--- src/rtl/hazard_pkg.sv ---
// Shared decode constants and scoreboard entry type for the MIPS decode-stage hazard logic.
package hazard_pkg;

    localparam int REG_W = 5;
    localparam logic [REG_W-1:0] REG_ZERO = 5'd0;
    localparam logic [REG_W-1:0] REG_RA   = 5'd31;

    localparam logic [5:0] OP_RTYPE = 6'b000000;
    localparam logic [5:0] OP_JAL   = 6'b000011;
    localparam logic [5:0] OP_BEQ   = 6'b000100;
    localparam logic [5:0] OP_BNE   = 6'b000101;

    // Class prefixes matched against opcode[5:3]
    localparam logic [2:0] OPC_IMM   = 3'b001;
    localparam logic [2:0] OPC_LOAD  = 3'b100;
    localparam logic [2:0] OPC_STORE = 3'b101;

    typedef struct packed {
        logic             valid;
        logic [REG_W-1:0] dest;
        logic             is_load;
    } sb_entry_t;

endpackage

--- src/rtl/instr_reg_decode.sv ---
// Combinational register-usage decode: which sources an instruction reads and which register it writes.
import hazard_pkg::*;

module instr_reg_decode (
    input  logic [31:0]      instr,
    output logic [REG_W-1:0] src1,
    output logic [REG_W-1:0] src2,
    output logic             src1_used,
    output logic             src2_used,
    output logic [REG_W-1:0] dest,
    output logic             dest_valid,
    output logic             is_load
);

    logic [5:0]       op;
    logic [REG_W-1:0] rs, rt, rd;
    logic             u1, u2, dv, ld;
    logic [REG_W-1:0] d;
    logic             unused_bits;

    assign op = instr[31:26];
    assign rs = instr[25:21];
    assign rt = instr[20:16];
    assign rd = instr[15:11];
    assign unused_bits = ^instr[10:0];

    always_comb begin
        u1 = 1'b0;
        u2 = 1'b0;
        dv = 1'b0;
        ld = 1'b0;
        d  = rd;
        if (op == OP_RTYPE) begin
            u1 = 1'b1;
            u2 = 1'b1;
            dv = 1'b1;
        end else if (op == OP_JAL) begin
            d  = REG_RA;
            dv = 1'b1;
        end else if (op == OP_BEQ || op == OP_BNE) begin
            u1 = 1'b1;
            u2 = 1'b1;
        end else begin
            case (op[5:3])
                OPC_IMM:   begin u1 = 1'b1; d = rt; dv = 1'b1; end
                OPC_LOAD:  begin u1 = 1'b1; d = rt; dv = 1'b1; ld = 1'b1; end
                OPC_STORE: begin u1 = 1'b1; u2 = 1'b1; end
                default:   ;
            endcase
        end
    end

    // $zero is hard-wired: it never creates or satisfies a dependency
    assign src1       = rs;
    assign src2       = rt;
    assign src1_used  = u1 && (rs != REG_ZERO);
    assign src2_used  = u2 && (rt != REG_ZERO);
    assign dest       = d;
    assign dest_valid = dv && (d != REG_ZERO);
    assign is_load    = ld && dv && (d != REG_ZERO);

endmodule

--- src/rtl/hazard_scoreboard.sv ---
// Decode-stage hazard detector: shift scoreboard of in-flight destinations with same-cycle stall.
// Build option HAZARD_FORWARD_EN: only a load in slot 0 stalls (load-use), otherwise full interlock.
import hazard_pkg::*;

module hazard_scoreboard #(
    parameter int DEPTH = 4,
    parameter int CNT_W = 16
) (
    input  logic             clk,
    input  logic             reset,
    input  logic             instr_valid_in,
    input  logic [31:0]      instr_in,
    input  logic             flush_in,
    output logic             stall_out,
    output logic [2:0]       hazard_slot_out,
    output logic [CNT_W-1:0] stall_count_out
);

`ifdef HAZARD_FORWARD_EN
    localparam logic FWD_EN = 1'b1;
`else
    localparam logic FWD_EN = 1'b0;
`endif

    logic [REG_W-1:0] src1, src2, dest;
    logic             src1_used, src2_used, dest_valid, is_load;

    sb_entry_t [DEPTH-1:0] slots, slots_nxt;
    logic      [DEPTH-1:0] slot_match;
    logic                  hit, hazard, issue;
    logic      [2:0]       hit_slot;

    instr_reg_decode u_dec (
        .instr      (instr_in),
        .src1       (src1),
        .src2       (src2),
        .src1_used  (src1_used),
        .src2_used  (src2_used),
        .dest       (dest),
        .dest_valid (dest_valid),
        .is_load    (is_load)
    );

    for (genvar k = 0; k < DEPTH; k++) begin : g_match
        logic src_hit;
        assign src_hit = slots[k].valid &&
                         ((src1_used && src1 == slots[k].dest) ||
                          (src2_used && src2 == slots[k].dest));
        // With forwarding, every producer except a load just issued can be bypassed
        assign slot_match[k] = src_hit && (!FWD_EN || (k == 0 && slots[k].is_load));
    end

    always_comb begin
        hit      = 1'b0;
        hit_slot = '0;
        for (int k = DEPTH - 1; k >= 0; k--) begin
            if (slot_match[k]) begin
                hit      = 1'b1;
                hit_slot = 3'(k);
            end
        end
    end

    assign hazard          = instr_valid_in && !flush_in && hit;
    assign stall_out       = hazard;
    assign hazard_slot_out = hazard ? hit_slot : 3'd0;
    assign issue           = instr_valid_in && !flush_in && !hit;

    // A flush kills the youngest in-flight entry, so slot 0 is not carried into slot 1
    always_comb begin
        slots_nxt = '0;
        for (int k = 1; k < DEPTH; k++) begin
            if (!(k == 1 && flush_in))
                slots_nxt[k] = slots[k-1];
        end
        if (issue && dest_valid)
            slots_nxt[0] = {1'b1, dest, is_load};
    end

    always_ff @(posedge clk or posedge reset) begin
        if (reset) begin
            slots           <= '0;
            stall_count_out <= '0;
        end else begin
            slots <= slots_nxt;
            if (hazard && stall_count_out != {CNT_W{1'b1}})
                stall_count_out <= stall_count_out + 1'b1;
        end
    end

endmodule

--- config.mk ---
export PLATFORM = asap7
export DESIGN_NAME = hazard_scoreboard
export DESIGN_NICKNAME = d
export VERILOG_FILES = /design/src/rtl/hazard_pkg.sv /design/src/rtl/instr_reg_decode.sv /design/src/rtl/hazard_scoreboard.sv
export SDC_FILE = /design/constraint.sdc
export NUM_CORES = 1
export LEC_CHECK = 0
export BUFFER_PORTS_ARGS = -buffer_cell BUFx2_ASAP7_75t_R
export CAP_MARGIN = 20
export CORE_UTILIZATION = 55
export CORNER = BC
export CTS_CLUSTER_SIZE = 12
export DETAILED_ROUTE_END_ITERATION = 8
export PLACE_DENSITY = 0.9
export SYNTH_ARGS = -nofsm -noshare
export SYNTH_HDL_FRONTEND = slang
export SYNTH_SLANG_ARGS = --single-unit
--- constraint.sdc ---
# times in ps, capacitances in fF
create_clock -name clk -period 429 [get_ports clk]
set_clock_uncertainty 10 [all_clocks]
set_input_delay 85.8 -clock clk [delete_from_list [all_inputs] [get_ports clk]]
set_output_delay 85.8 -clock clk [all_outputs]
set_load 2 [all_outputs]
--- asap7_excerpts/config.mk ---
# Excerpt of asap7/config.mk
# A value set with ?= is a default, which the design's own settings replace.
export DONT_USE_CELLS          = *x1p*_ASAP7* *xp*_ASAP7*
export DONT_USE_CELLS          += SDF* ICG*
export IO_PLACER_H             ?= M4
export IO_PLACER_V             ?= M5
export MIN_ROUTING_LAYER       ?= M2
export MIN_CLK_ROUTING_LAYER   ?= M4
export MAX_ROUTING_LAYER       ?= M7
--- asap7_excerpts/tech.lef ---
# Excerpt of asap7/lef/asap7_tech_1x_201209.lef
LAYER M2
  TYPE ROUTING ;
  DIRECTION HORIZONTAL ;
  WIDTH 0.018 ;
  PITCH 0.045 0.036 ;
END M2
LAYER M3
  TYPE ROUTING ;
  DIRECTION VERTICAL ;
  PITCH 0.036 ;
  WIDTH 0.018 ;
END M3
LAYER M4
  TYPE ROUTING ;
  DIRECTION HORIZONTAL ;
  PITCH 0.048 ;
  WIDTH 0.024 ;
END M4
LAYER M5
  TYPE ROUTING ;
  DIRECTION VERTICAL ;
  PITCH 0.048 ;
  WIDTH 0.024 ;
END M5
LAYER M6
  TYPE ROUTING ;
  DIRECTION HORIZONTAL ;
  PITCH 0.064 ;
  WIDTH 0.032 ;
END M6
LAYER M7
  TYPE ROUTING ;
  DIRECTION VERTICAL ;
  PITCH 0.064 ;
  WIDTH 0.032 ;
  TYPE ROUTING ;
  DIRECTION VERTICAL ;
END M7
# Excerpt of asap7/lef/asap7sc7p5t_28_R_1x_220121a.lef
SITE asap7sc7p5t
  CLASS CORE ;
  SIZE 0.054 BY 0.270 ;
END asap7sc7p5t
--- asap7_excerpts/setRC.tcl ---
# Excerpt of asap7/setRC.tcl
# kohm/um and fF/um, for estimates until the routed wires are extracted.
set_layer_rc -layer M2 -resistance 4.62311E-02 -capacitance 1.84542E-01
set_layer_rc -layer M3 -resistance 3.63251E-02 -capacitance 1.53955E-01
set_layer_rc -layer M4 -resistance 2.03083E-02 -capacitance 1.89434E-01
set_layer_rc -layer M5 -resistance 1.93005E-02 -capacitance 1.71593E-01
set_layer_rc -layer M6 -resistance 1.18619E-02 -capacitance 1.76146E-01
set_layer_rc -layer M7 -resistance 1.25311E-02 -capacitance 1.47030E-01
set_wire_rc -signal -resistance 3.23151E-02 -capacitance 1.73323E-01
set_wire_rc -clock -resistance 5.13971E-02 -capacitance 1.44549E-01
--- asap7_excerpts/cells.lib ---
/* Excerpt of the cell library that the flow read, with its values unchanged. It holds, for a
   selection of cell families, the type with the most instances after synthesis (run 1). Some cells
   of the worst setup path after layout (run 1) are included. Delay tables are given for some arcs
   of that path, cut to the rows and columns near its slews and loads. Where several tables fit an
   arc's edges, the slowest sets its delay; tables that set no delay on this path are left out. The
   other tables are samples, cut to their first index points. Units and nominal conditions, the same
   in each file, are given once. Other cells, attributes and tables are omitted. */
/* asap7/lib/NLDM/asap7sc7p5t_AO_RVT_FF_nldm_211120.lib.gz */
library (asap7sc7p5t_AO_RVT_FF_nldm_211120) {
  delay_model : table_lookup;
  capacitive_load_unit (1,ff);
  leakage_power_unit : "1pW";
  time_unit : "1ps";
  voltage_unit : "1V";
  nom_temperature : 0;
  nom_voltage : 0.77;
  operating_conditions (PVT_0P77V_0C) {
    process : 1;
    temperature : 0;
    voltage : 0.77;
  }
  lu_table_template (delay_template_7x7_x1) {
    variable_1 : input_net_transition;
    variable_2 : total_output_net_capacitance;
  }
  cell (AO32x1_ASAP7_75t_R) {
    area : 0.11664;
    pin (Y) {
      direction : output;
      function : "(A1 * A2 * A3) + (B1 * B2)";
      timing () {
        related_pin : "B2";
        timing_sense : positive_unate;
        timing_type : combinational;
        when : "(A1 * A2 * !A3 * B1)";
        cell_fall (delay_template_7x7_x1) {
          index_1 ("10, 20, 40, 80");
          index_2 ("1.44, 2.88, 5.76");
          values ( \
            "24.8512, 28.9608, 36.2063", \
            "27.9711, 32.1009, 39.3443", \
            "33.835, 38.1096, 45.3074", \
            "42.3619, 46.6577, 54.0337" \
          );
        }
      }
    }
    pin (A1) {
      direction : input;
      capacitance : 0.555933;
      rise_capacitance : 0.551033;
      fall_capacitance : 0.555933;
    }
    pin (A2) {
      direction : input;
      capacitance : 0.469737;
      rise_capacitance : 0.469737;
      fall_capacitance : 0.466388;
    }
    pin (A3) {
      direction : input;
      capacitance : 0.517448;
      rise_capacitance : 0.517448;
      fall_capacitance : 0.513832;
    }
    pin (B1) {
      direction : input;
      capacitance : 0.485909;
      rise_capacitance : 0.485159;
      fall_capacitance : 0.485909;
    }
    pin (B2) {
      direction : input;
      capacitance : 0.443089;
      rise_capacitance : 0.443089;
      fall_capacitance : 0.437955;
    }
  }
}
/* asap7/lib/NLDM/asap7sc7p5t_INVBUF_RVT_FF_nldm_220122.lib.gz */
library (asap7sc7p5t_INVBUF_RVT_FF_nldm_211120) {
  lu_table_template (delay_template_7x7_x1) {
    variable_1 : input_net_transition;
    variable_2 : total_output_net_capacitance;
  }
  cell (BUFx2_ASAP7_75t_R) {
    area : 0.0729;
    pin (Y) {
      direction : output;
      function : "A";
      timing () {
        related_pin : "A";
        timing_sense : positive_unate;
        timing_type : combinational;
        cell_fall (delay_template_7x7_x1) {
          index_1 ("5, 10");
          index_2 ("1.44, 2.88, 5.76, 11.52, 23.04");
          values ( \
            "13.3951, 15.6055, 19.421, 26.363, 39.8217", \
            "15.033, 17.2451, 21.0313, 27.9712, 41.4448" \
          );
        }
      }
    }
    pin (A) {
      direction : input;
      capacitance : 0.577042;
      rise_capacitance : 0.577042;
      fall_capacitance : 0.576706;
    }
  }
  cell (INVx1_ASAP7_75t_R) {
    area : 0.04374;
    leakage_power () {
      value : 32.6162;
    }
    pin (Y) {
      direction : output;
      function : "!A";
    }
    pin (A) {
      direction : input;
      capacitance : 0.683716;
      rise_capacitance : 0.683678;
      fall_capacitance : 0.683716;
    }
  }
}
/* asap7/lib/NLDM/asap7sc7p5t_OA_RVT_FF_nldm_211120.lib.gz */
library (asap7sc7p5t_OA_RVT_FF_nldm_211120) {
  lu_table_template (delay_template_7x7_x1) {
    variable_1 : input_net_transition;
    variable_2 : total_output_net_capacitance;
  }
  cell (OA211x2_ASAP7_75t_R) {
    area : 0.11664;
    pin (Y) {
      direction : output;
      function : "(A1 * B * C) + (A2 * B * C)";
      timing () {
        related_pin : "B";
        timing_sense : positive_unate;
        timing_type : combinational;
        when : "(A1 * A2 * C)";
        cell_fall (delay_template_7x7_x1) {
          index_1 ("10, 20");
          index_2 ("1.44, 2.88, 5.76");
          values ( \
            "27.1545, 30.0301, 34.6137", \
            "30.2822, 33.1619, 37.7473" \
          );
        }
      }
    }
    pin (A1) {
      direction : input;
      capacitance : 0.541166;
      rise_capacitance : 0.536639;
      fall_capacitance : 0.541166;
    }
    pin (A2) {
      direction : input;
      capacitance : 0.570419;
      rise_capacitance : 0.570067;
      fall_capacitance : 0.570419;
    }
    pin (B) {
      direction : input;
      capacitance : 0.437017;
      rise_capacitance : 0.437017;
      fall_capacitance : 0.430291;
    }
    pin (C) {
      direction : input;
      capacitance : 0.447261;
      rise_capacitance : 0.447261;
      fall_capacitance : 0.439142;
    }
  }
}
/* asap7/lib/NLDM/asap7sc7p5t_SIMPLE_RVT_FF_nldm_211120.lib.gz */
library (asap7sc7p5t_SIMPLE_RVT_FF_nldm_250407) {
  lu_table_template (delay_template_7x7) {
    variable_1 : input_net_transition;
    variable_2 : total_output_net_capacitance;
  }
  power_lut_template (power_template_7x7) {
    variable_1 : input_transition_time;
    variable_2 : total_output_net_capacitance;
  }
  cell (AND2x2_ASAP7_75t_R) {
    area : 0.08748;
    cell_leakage_power : 91.3895;
    leakage_power () {
      value : 91.3895;
    }
    pin (Y) {
      direction : output;
      function : "(A * B)";
    }
    pin (A) {
      direction : input;
      capacitance : 0.565527;
      rise_capacitance : 0.565527;
      fall_capacitance : 0.554236;
    }
    pin (B) {
      direction : input;
      capacitance : 0.577011;
      rise_capacitance : 0.576139;
      fall_capacitance : 0.577011;
    }
  }
  cell (AND2x4_ASAP7_75t_R) {
    area : 0.1458;
    pin (Y) {
      direction : output;
      function : "(A * B)";
      timing () {
        related_pin : "B";
        timing_sense : positive_unate;
        timing_type : combinational;
        cell_fall (delay_template_7x7) {
          index_1 ("10, 20");
          index_2 ("2.88, 5.76");
          values ( \
            "15.0591, 17.2763", \
            "18.1853, 20.4022" \
          );
        }
      }
    }
    pin (A) {
      direction : input;
      capacitance : 1.12829;
      rise_capacitance : 1.12829;
      fall_capacitance : 1.10568;
    }
    pin (B) {
      direction : input;
      capacitance : 1.0873;
      rise_capacitance : 1.08537;
      fall_capacitance : 1.0873;
    }
  }
  cell (NOR2x1_ASAP7_75t_R) {
    area : 0.08748;
    cell_leakage_power : 45.8729;
    leakage_power () {
      value : 45.8729;
    }
    pin (Y) {
      direction : output;
      function : "(!A * !B)";
    }
    pin (A) {
      direction : input;
      capacitance : 1.08944;
      rise_capacitance : 1.05275;
      fall_capacitance : 1.08944;
    }
    pin (B) {
      direction : input;
      capacitance : 1.10419;
      rise_capacitance : 1.10419;
      fall_capacitance : 1.10223;
    }
  }
  cell (OR4x2_ASAP7_75t_R) {
    area : 0.11664;
    pin (Y) {
      direction : output;
      function : "(A) + (B) + (C) + (D)";
      timing () {
        related_pin : "D";
        timing_sense : positive_unate;
        timing_type : combinational;
        cell_fall (delay_template_7x7) {
          index_1 ("10, 20, 40");
          index_2 ("1.44, 2.88");
          values ( \
            "32.4115, 35.6892", \
            "33.878, 37.1541", \
            "36.5125, 39.7872" \
          );
        }
      }
    }
    pin (A) {
      direction : input;
      capacitance : 0.656953;
      rise_capacitance : 0.656953;
      fall_capacitance : 0.655805;
    }
    pin (B) {
      direction : input;
      capacitance : 0.61397;
      rise_capacitance : 0.602273;
      fall_capacitance : 0.61397;
    }
    pin (C) {
      direction : input;
      capacitance : 0.611683;
      rise_capacitance : 0.599487;
      fall_capacitance : 0.611683;
    }
    pin (D) {
      direction : input;
      capacitance : 0.629715;
      rise_capacitance : 0.616013;
      fall_capacitance : 0.629715;
    }
  }
  cell (OR5x1_ASAP7_75t_R) {
    area : 0.11664;
    pin (Y) {
      direction : output;
      function : "(A) + (B) + (C) + (D) + (E)";
      timing () {
        related_pin : "E";
        timing_sense : positive_unate;
        timing_type : combinational;
        cell_fall (delay_template_7x7) {
          index_1 ("20, 40");
          index_2 ("0.72, 1.44");
          values ( \
            "33.7983, 36.968", \
            "36.176, 39.3605" \
          );
        }
      }
    }
    pin (A) {
      direction : input;
      capacitance : 0.56734;
      rise_capacitance : 0.56734;
      fall_capacitance : 0.565436;
    }
    pin (B) {
      direction : input;
      capacitance : 0.522478;
      rise_capacitance : 0.511084;
      fall_capacitance : 0.522478;
    }
    pin (C) {
      direction : input;
      capacitance : 0.520474;
      rise_capacitance : 0.508527;
      fall_capacitance : 0.520474;
    }
    pin (D) {
      direction : input;
      capacitance : 0.52088;
      rise_capacitance : 0.508005;
      fall_capacitance : 0.52088;
    }
    pin (E) {
      direction : input;
      capacitance : 0.561649;
      rise_capacitance : 0.547954;
      fall_capacitance : 0.561649;
    }
  }
  cell (XOR2x2_ASAP7_75t_R) {
    area : 0.16038;
    cell_leakage_power : 157.72;
    leakage_power () {
      value : 157.72;
    }
    pin (Y) {
      direction : output;
      function : "(A * !B) + (!A * B)";
      internal_power () {
        related_pin : "B";
        rise_power (power_template_7x7) {
          index_1 ("5, 10");
          index_2 ("1.44, 2.88");
          values ( \
            "1.3127, 1.32641", \
            "1.30027, 1.31675" \
          );
        }
      }
    }
    pin (A) {
      direction : input;
      capacitance : 0.995826;
      rise_capacitance : 0.918719;
      fall_capacitance : 0.995826;
    }
    pin (B) {
      direction : input;
      capacitance : 1.08174;
      rise_capacitance : 1.08174;
      fall_capacitance : 1.0752;
    }
  }
}
/* asap7/lib/NLDM/asap7sc7p5t_SEQ_RVT_FF_nldm_220123.lib */
library (asap7sc7p5t_SEQ_RVT_FF_nldm_220123) {
  power_lut_template (passive_power_template_7x1) {
    variable_1 : input_transition_time;
  }
  cell (DFFASRHQNx1_ASAP7_75t_R) {
    area : 0.37908;
    leakage_power () {
      value : 190.671;
    }
    pin (QN) {
      direction : output;
      function : "IQN";
    }
    pin (CLK) {
      direction : input;
      capacitance : 0.503152;
      rise_capacitance : 0.503152;
      fall_capacitance : 0.502958;
      internal_power () {
        when : "(!D * !RESETN * !SETN * !QN)";
        rise_power (passive_power_template_7x1) {
          index_1 ("5, 10, 20");
          values ( \
            "0.3345, 0.32966, 0.324972" \
          );
        }
      }
    }
    pin (D) {
      direction : input;
      capacitance : 0.623429;
      rise_capacitance : 0.623429;
      fall_capacitance : 0.620511;
    }
    pin (RESETN) {
      direction : input;
      capacitance : 0.802909;
      rise_capacitance : 0.802909;
      fall_capacitance : 0.800303;
    }
    pin (SETN) {
      direction : input;
      capacitance : 1.16446;
      rise_capacitance : 1.16211;
      fall_capacitance : 1.16446;
    }
    ff (IQN,IQNN) {
      clear : "!SETN";
      clocked_on : "CLK";
      next_state : "!D";
      preset : "!RESETN";
    }
  }
}
== Cells and area after synthesis (run 1), for the excerpt's cell types ==
{| class="wikitable"
|+ Instances and area
! library cell !! number !! area of all instances (um^2)
|-
| XOR2x2 || 41 || 6.576
|-
| DFFASRHQNx1 || 40 || 15.163
|-
| INVx1 || 39 || 1.706
|-
| NOR2x1 || 15 || 1.312
|-
| AND2x2 || 10 || 0.875
|-
| OR5x1 || 5 || 0.583
|-
| BUFx2 || 5 || 0.364
|-
| AND2x4 || 2 || 0.292
|-
| AO32x1 || 2 || 0.233
|-
| OA211x2 || 2 || 0.233
|-
| OR4x2 || 1 || 0.117
|-
| other types (25) || 86 || 10.264
|-
| total || 248 || 37.718
|}

== Slew, load and delay along the final worst setup path (run 1) ==
Loads are pin plus wire capacitance. Wire resistance can move a delay away from a plain table lookup.

* Kind: input -> output
* Arrival at the input port: 85.8 ps

{| class="wikitable"
|+ Arcs
! library cell !! pins !! edge in and out !! wire delay to the input (ps) !! input transition (ps) !! output load (fF) !! arc delay (ps)
|-
| BUFx2 || A->Y || fall->fall || 0.0 || 0.1 || 7.46 || 18.9
|-
| OR5x1 || E->Y || fall->fall || 1.4 || 23.8 || 0.63 || 33.8
|-
| OA211x2 || B->Y || fall->fall || 0.1 || 10.6 || 5.25 || 33.5
|-
| AO32x1 || B2->Y || fall->fall || 0.9 || 22.0 || 3.15 || 33.2
|-
| OR4x2 || D->Y || fall->fall || 0.4 || 21.2 || 1.92 || 35.1
|-
| AND2x4 || B->Y || fall->fall || 0.1 || 13.3 || 1.41 || 14.9
|-
| BUFx2 || A->Y || fall->fall || 0.1 || 5.9 || 2.29 || 14.9
|}

* Arrival time: 273.5 ps
* Data required time: 333.2 ps
* Path slack: 59.7 ps

==> flow_summary.yaml, run 1 <==
clock_tree:
  cts_tree: "built"
  holdBufCountCts: 0
  cts_setup_buffers: 0
  cts.sinks: 40
  htreeDepth: 2
  cts_resized: 0
  cts_max_path_buffers: 2
  path_clk_slew_ps: 24
  clk_latency_ps: 39
  numCtsBuffers: 5
  root_buffer: "BUFx2"
setup_path:
  crit_fanout: 7
  crit_path_cell_trace: "BUFx2, OR5x1, OA211x2, AO32x1, OR4x2, AND2x4, BUFx2"
  rrSetupSlack_ps: 124
  slowest_stage: "OR4x2"
  crit_path_end_kind: "output port"
  ff2ff_path_depth: 7
  crit_arrival_ps: 273
  r2r-end: "stall_count_out[10]"
  crit_cells: 7
  critPathBufInv: 2
  slowest_delay_ps: 35
  timing.rr.start: "stall_count_out[0]"
  cpMostUsedCell: "BUFx2"
  required_ps: 333
  startpoint: "instr_in[20]"
  cp_top_family: "simple AND/OR/NAND/NOR gates"
  worstSetupStartpointType: "input port"
  timing.critical_path.to: "stall_out"
  crit_type: "input port to output port"
drt:
  vias: 2382
  postRouteAntennaNets: 0
  drtPass1Iterations: 3
  vias_per_cell: 6.09
  post-route-drc-count: 0
  drt_wl_total_um: 626
  drt-initial-drc-count: 22
  wl_per_cell_um: 1.60
power:
  sw_frac_of_total: 0.342
  combPwrFrac: 0.319
  power.internal_mw: 0.180
  clkPwrFrac: 0.275
  p_switching_mw: 0.0936
  leakage_nw: 26.2
  ir_drop_mv: 1.49
  total_power_mw: 0.274
  p_per_area_nw_per_um2: 6140
  seqPwrFrac: 0.407
floorplanning:
  dieArea_um2: 106
  start_util: 0.567
  coreArea_um2: 66.5
  num_rows: 30
  ios: 56
  die_x_um: 10.3
  die_h_um: 10.3
synth:
  synth.distinct_cells: 36
  syn_inst: 248
  synthAdderAreaFrac: 0
  synthTopCellsByArea: "DFFASRHQNx1 40%, XOR2x2 17%, XNOR2x1 4.6%"
  synth_top_area_share: 0.402
  synth_top_area_cell: "DFFASRHQNx1"
  synth_compound_area_frac: 0.0680
  synth.top_cells.by_count: "41 x XOR2x2, 40 x DFFASRHQNx1, 39 x INVx1"
  avgSynthCellArea_um2: 0.152
  async_flop_share: 1.00
  yosys_warnings: 1
  synth_comb_area_leader: "XOR/XNOR gates"
  synth_xor_xnor_area_share: 0.242
  synth_ff_type: "DFFASRHQNx1"
  synthSimpleGateAreaFrac: 0.216
  yosysMostFrequentCell: "XOR2x2"
  synth.cell_area_um2: 37.7
  ys_seq_elements: 40
  yosysSeqAreaShare: 0.402
sta:
  setup_violations: 0
  fin_crit_sh: 0.861
  finalMaxSlewViolations: 0
  max_freq_mhz: 2710
  hold_viol: 0
  grt_setup_unrepaired: "no"
  min_period_ps: 369
  slew_headroom: 0.814
  tns_ps: 0
  worst_pin_slew_ps: 59.4
placement:
  post-dp-hpwl_um: 516
  io_buffers: 43
  routabilityCongestion: 0.564
cells_and_area:
  diodes: 0
  fill_cells: 304
  drive_above_1_share: 0.402
  synthToLayoutAreaGrowth_pct: 18.2
  nets: 366
run:
  max_cap_viol_count: 0
status:
  outcome: "completed"
grt:
  grt_overflow: 0
  grt_max_degree: 20
  grt_usage: 0.0746
  grt_pass1_wl_mm: 1.03
  grt_pass1_vias: 2342
hold_path:
  hold_class: "register to register"
[cells by family after synthesis]
family,after synthesis
compound gates,23
xor+xnor,56
buf+inv,49
flops,40
other cells,2
simple gates,78
[metrics by stage]
step	utilization	hold WS (ps)	setup slack, ps	std cells	instance area, µm²
after floorplan	-	23.5	61.1	287	39.4
after global placement	0.654	24.3	61.8	381	43.5
after detailed placement	0.660	24.6	61.0	383	43.9
after CTS	0.670	23.1	60.7	391	44.6
after global routing	0.670	25.2	55.5	391	44.6
final	0.670	22.7	59.7	391	44.6
[flip-flops by register name (all words and copies together) (netlist names)]
| name | flops |
|---|---|
| stall_count_out | 16 |
| slots | 24 |
[power groups by stage]
stage	logic [mW]	clock network, mW	registers, mW
final	0.0871	0.0751	0.111
after global routing	0.0909	0.0795	0.112
after CTS	0.0868	0.0757	0.111
after detailed placement	0.0867	0	0.115
after global placement	0.0839	0	0.115
after floorplan	0.0699	0	0.114
[layout make-up]
cell class	instances	area [µm²]	area share
tie	41	1.79	0.0402
inverter	39	1.71	0.0383
timing repair buffer	46	3.63	0.0815
tap	60	1.75	0.0393
sequential	40	15.2	0.340
clock buffer	8	0.685	0.0154
multi-input combinational	157	19.8	0.445
[placed cells by master (no fill, tap or decap), drive strengths merged, types with 3 or more instances in the layout]
| cell | Yosys | layout |
|---|---|---|
| OR4 | 3 | 3 |
| OA21 | 6 | 6 |
| BUF | 10 | 54 |
| AND3 | 8 | 8 |
| XNOR2 | 15 | 15 |
| TIEHI | 1 | 40 |
| AO21 | 7 | 7 |
| AND4 | 15 | 15 |
| XOR2 | 41 | 41 |
| AND5 | 9 | 9 |
| DFFASRHQN | 40 | 40 |
| OR5 | 5 | 5 |
| NOR2 | 15 | 15 |
| AND2 | 12 | 12 |
| INV | 39 | 39 |
| OR3 | 5 | 5 |
[worst min path at each step]
stage,startpoint,end,depth (start not counted)
after detailed placement,slots[13],slots[20],1
after global placement,slots[13],slots[20],1
final,slots[13],slots[20],1
after floorplan,slots[20],slots[27],1
after global routing,slots[20],slots[27],1
after CTS,slots[13],slots[20],1
[routing by layer]
metal / GRT usage / wire length (µm) / vias to the layer above / share of wire
M3: 0.154 / 328 / 156 / 0.52
M2: 0.156 / 197 / 1274 / 0.31
M6: 0 / 0 / 0 / 0
M4: 0.0236 / 74 / 27 / 0.12
M5: 0.0300 / 26 / 0 / 0.042
M7: 0 / 0 / - / 0
M1: - / - / 925 / -
No activity file was read; power rests on OpenSTA's default activity.
==> run 2, diff against run 1 <==
PLACE_DENSITY = 0.8   (was 0.9)
==> run 2 against run 1 <==
Non-clock buffer count is the same. Largest power group unchanged. Setup slack lost 0.96 ps. Critical path type unchanged. Sequential cell count unchanged.
==> flow_summary.yaml, run 2 (synthesis gave the netlist of run 1 again) <==
status:
  outcome: "completed"
placement:
  io_buffers: 43
  placed_cells: 383
  post-dp-hpwl_um: 501
  detailedPlace.worstSlack_ps: 60.3
  routabilityCongestion: 0.575
sta:
  finalMaxSlewViolations: 0
  hold_viol: 0
  grt_setup_unrepaired: "no"
  fin_crit_sh: 0.863
  max_freq_mhz: 2700
  setup_violations: 0
  setup_ws_ps: 58.8
  hold_ws_ps: 21.7
  tns_ps: 0
  worst_pin_slew_ps: 59.4
  min_period_ps: 370
  slew_headroom: 0.814
clock_tree:
  holdBufCountCts: 0
  clk_latency_ps: 40
  root_buffer: "BUFx2"
  path_clk_slew_ps: 27
  cts.sinks: 40
  htreeDepth: 2
  cts_tree: "built"
  cts_setup_buffers: 0
  numCtsBuffers: 5
  cts_resized: 0
  cts_max_path_buffers: 2
cells_and_area:
  drive_above_1_share: 0.402
  largest_register_ffs: 24
  nets: 366
  layoutNonFillerInstCount: 391
  final_common_cell: "BUFx2"
  diodes: 0
  synthToLayoutAreaGrowth_pct: 18.4
  top_register: "slots"
  largestRegisters: "slots x24, stall_count_out x16"
  layout.cells.most_common_list: "48 x BUFx2, 41 x XOR2x2, 40 x DFFASRHQNx1, 40 x TIEHIx1, 39 x INVx1"
floorplanning:
  start_util: 0.567
  die_x_um: 10.3
  die_h_um: 10.3
  dieArea_um2: 106
  coreArea_um2: 66.5
  ios: 56
  num_rows: 30
power:
  total_power_mw: 0.282
  p_per_area_nw_per_um2: 6300
  ir_drop_mv: 2.12
  leakage_nw: 26.4
setup_path:
  required_ps: 333
  crit_path_cell_trace: "BUFx2, OR5x1, OA211x2, AO32x1, OR4x2, AND2x4, BUFx2"
  crit_type: "input port to output port"
  crit_arrival_ps: 274
  crit_fanout: 7
  startpoint: "instr_in[20]"
  cpMostUsedCell: "BUFx2"
  slowest_delay_ps: 36
  timing.rr.start: "stall_count_out[0]"
  worstSetupStartpointType: "input port"
  crit_path_end_kind: "output port"
  slowest_stage: "OR4x2"
grt:
  grt_pass1_vias: 2382
  grt_max_degree: 20
  grt_usage: 0.0736
  grt_pass1_wl_mm: 1.03
  grt_overflow: 0
drt:
  post-route-drc-count: 0
  drt-initial-drc-count: 52
  route.m3.wl_um: 302
  drt_wl_total_um: 600
  wl_per_cell_um: 1.53
  wl_m2_um: 215
  dr_wl_m4_um: 52
  drtPass1Iterations: 3
  vias: 2344
  vias_per_cell: 5.99
  postRouteAntennaNets: 0
hold_path:
  hold_class: "register to register"
  hp-start: "slots[13]"
run:
  max_cap_viol_count: 0
-- run 2: cell count changes in the layout (fill, tap and decap cells not counted), sizes merged --
| cell | previous run | this run |
|---|---|---|
| INV | 39 | 40 |
| BUF | 54 | 53 |
-- run 2: metrics by stage --
step                      area [µm²]  utilization
after detailed placement        43.9        0.660
after global routing            44.7        0.672
after floorplan                 39.4            -
final                           44.7        0.672
after global placement          43.5        0.654
after CTS                       44.7        0.672
-- run 2: final timing paths --
path | to | slack, ps | depth (start not counted)
max | stall_out | 59 | 7
min | slots[20] | 22 | 1
max reg2reg | stall_count_out[13] | 126 | 7
min reg2reg | slots[20] | 22 | 1
max in group asynchronous | slots[11] | 298 | 4
min in group asynchronous | stall_count_out[3] | 44 | 2
-- run 2: report_power, final --
group	switching [mW]	internal (mW)
Combinational	0.0428	0.0440
Sequential	0.00742	0.104
Clock	0.0456	0.0380
-- run 2: per-layer routing --
metal,GRT usage,part of all wire
M7,0,0
M6,0,0
M5,0.0343,0.050
M4,0.0247,0.087
M3,0.146,0.50
M2,0.156,0.36
-- run 2: layout make-up --
type,count,area [µm²]
clock buffer,7,0.714
clock inverter,1,0.0729
fill,334,21.8
inverter,39,1.71
multi-input combinational,157,19.8
sequential,40,15.2
tap,60,1.75
tie,41,1.79
timing repair buffer,46,3.63
-- run 2: worst max-delay path, delay by kind of cell --
kind,cells,cell delay (ps)
buffers and inverters,2,34
AND/OR/NAND/NOR,3,85
AO/OA/AOI/OAI,2,66
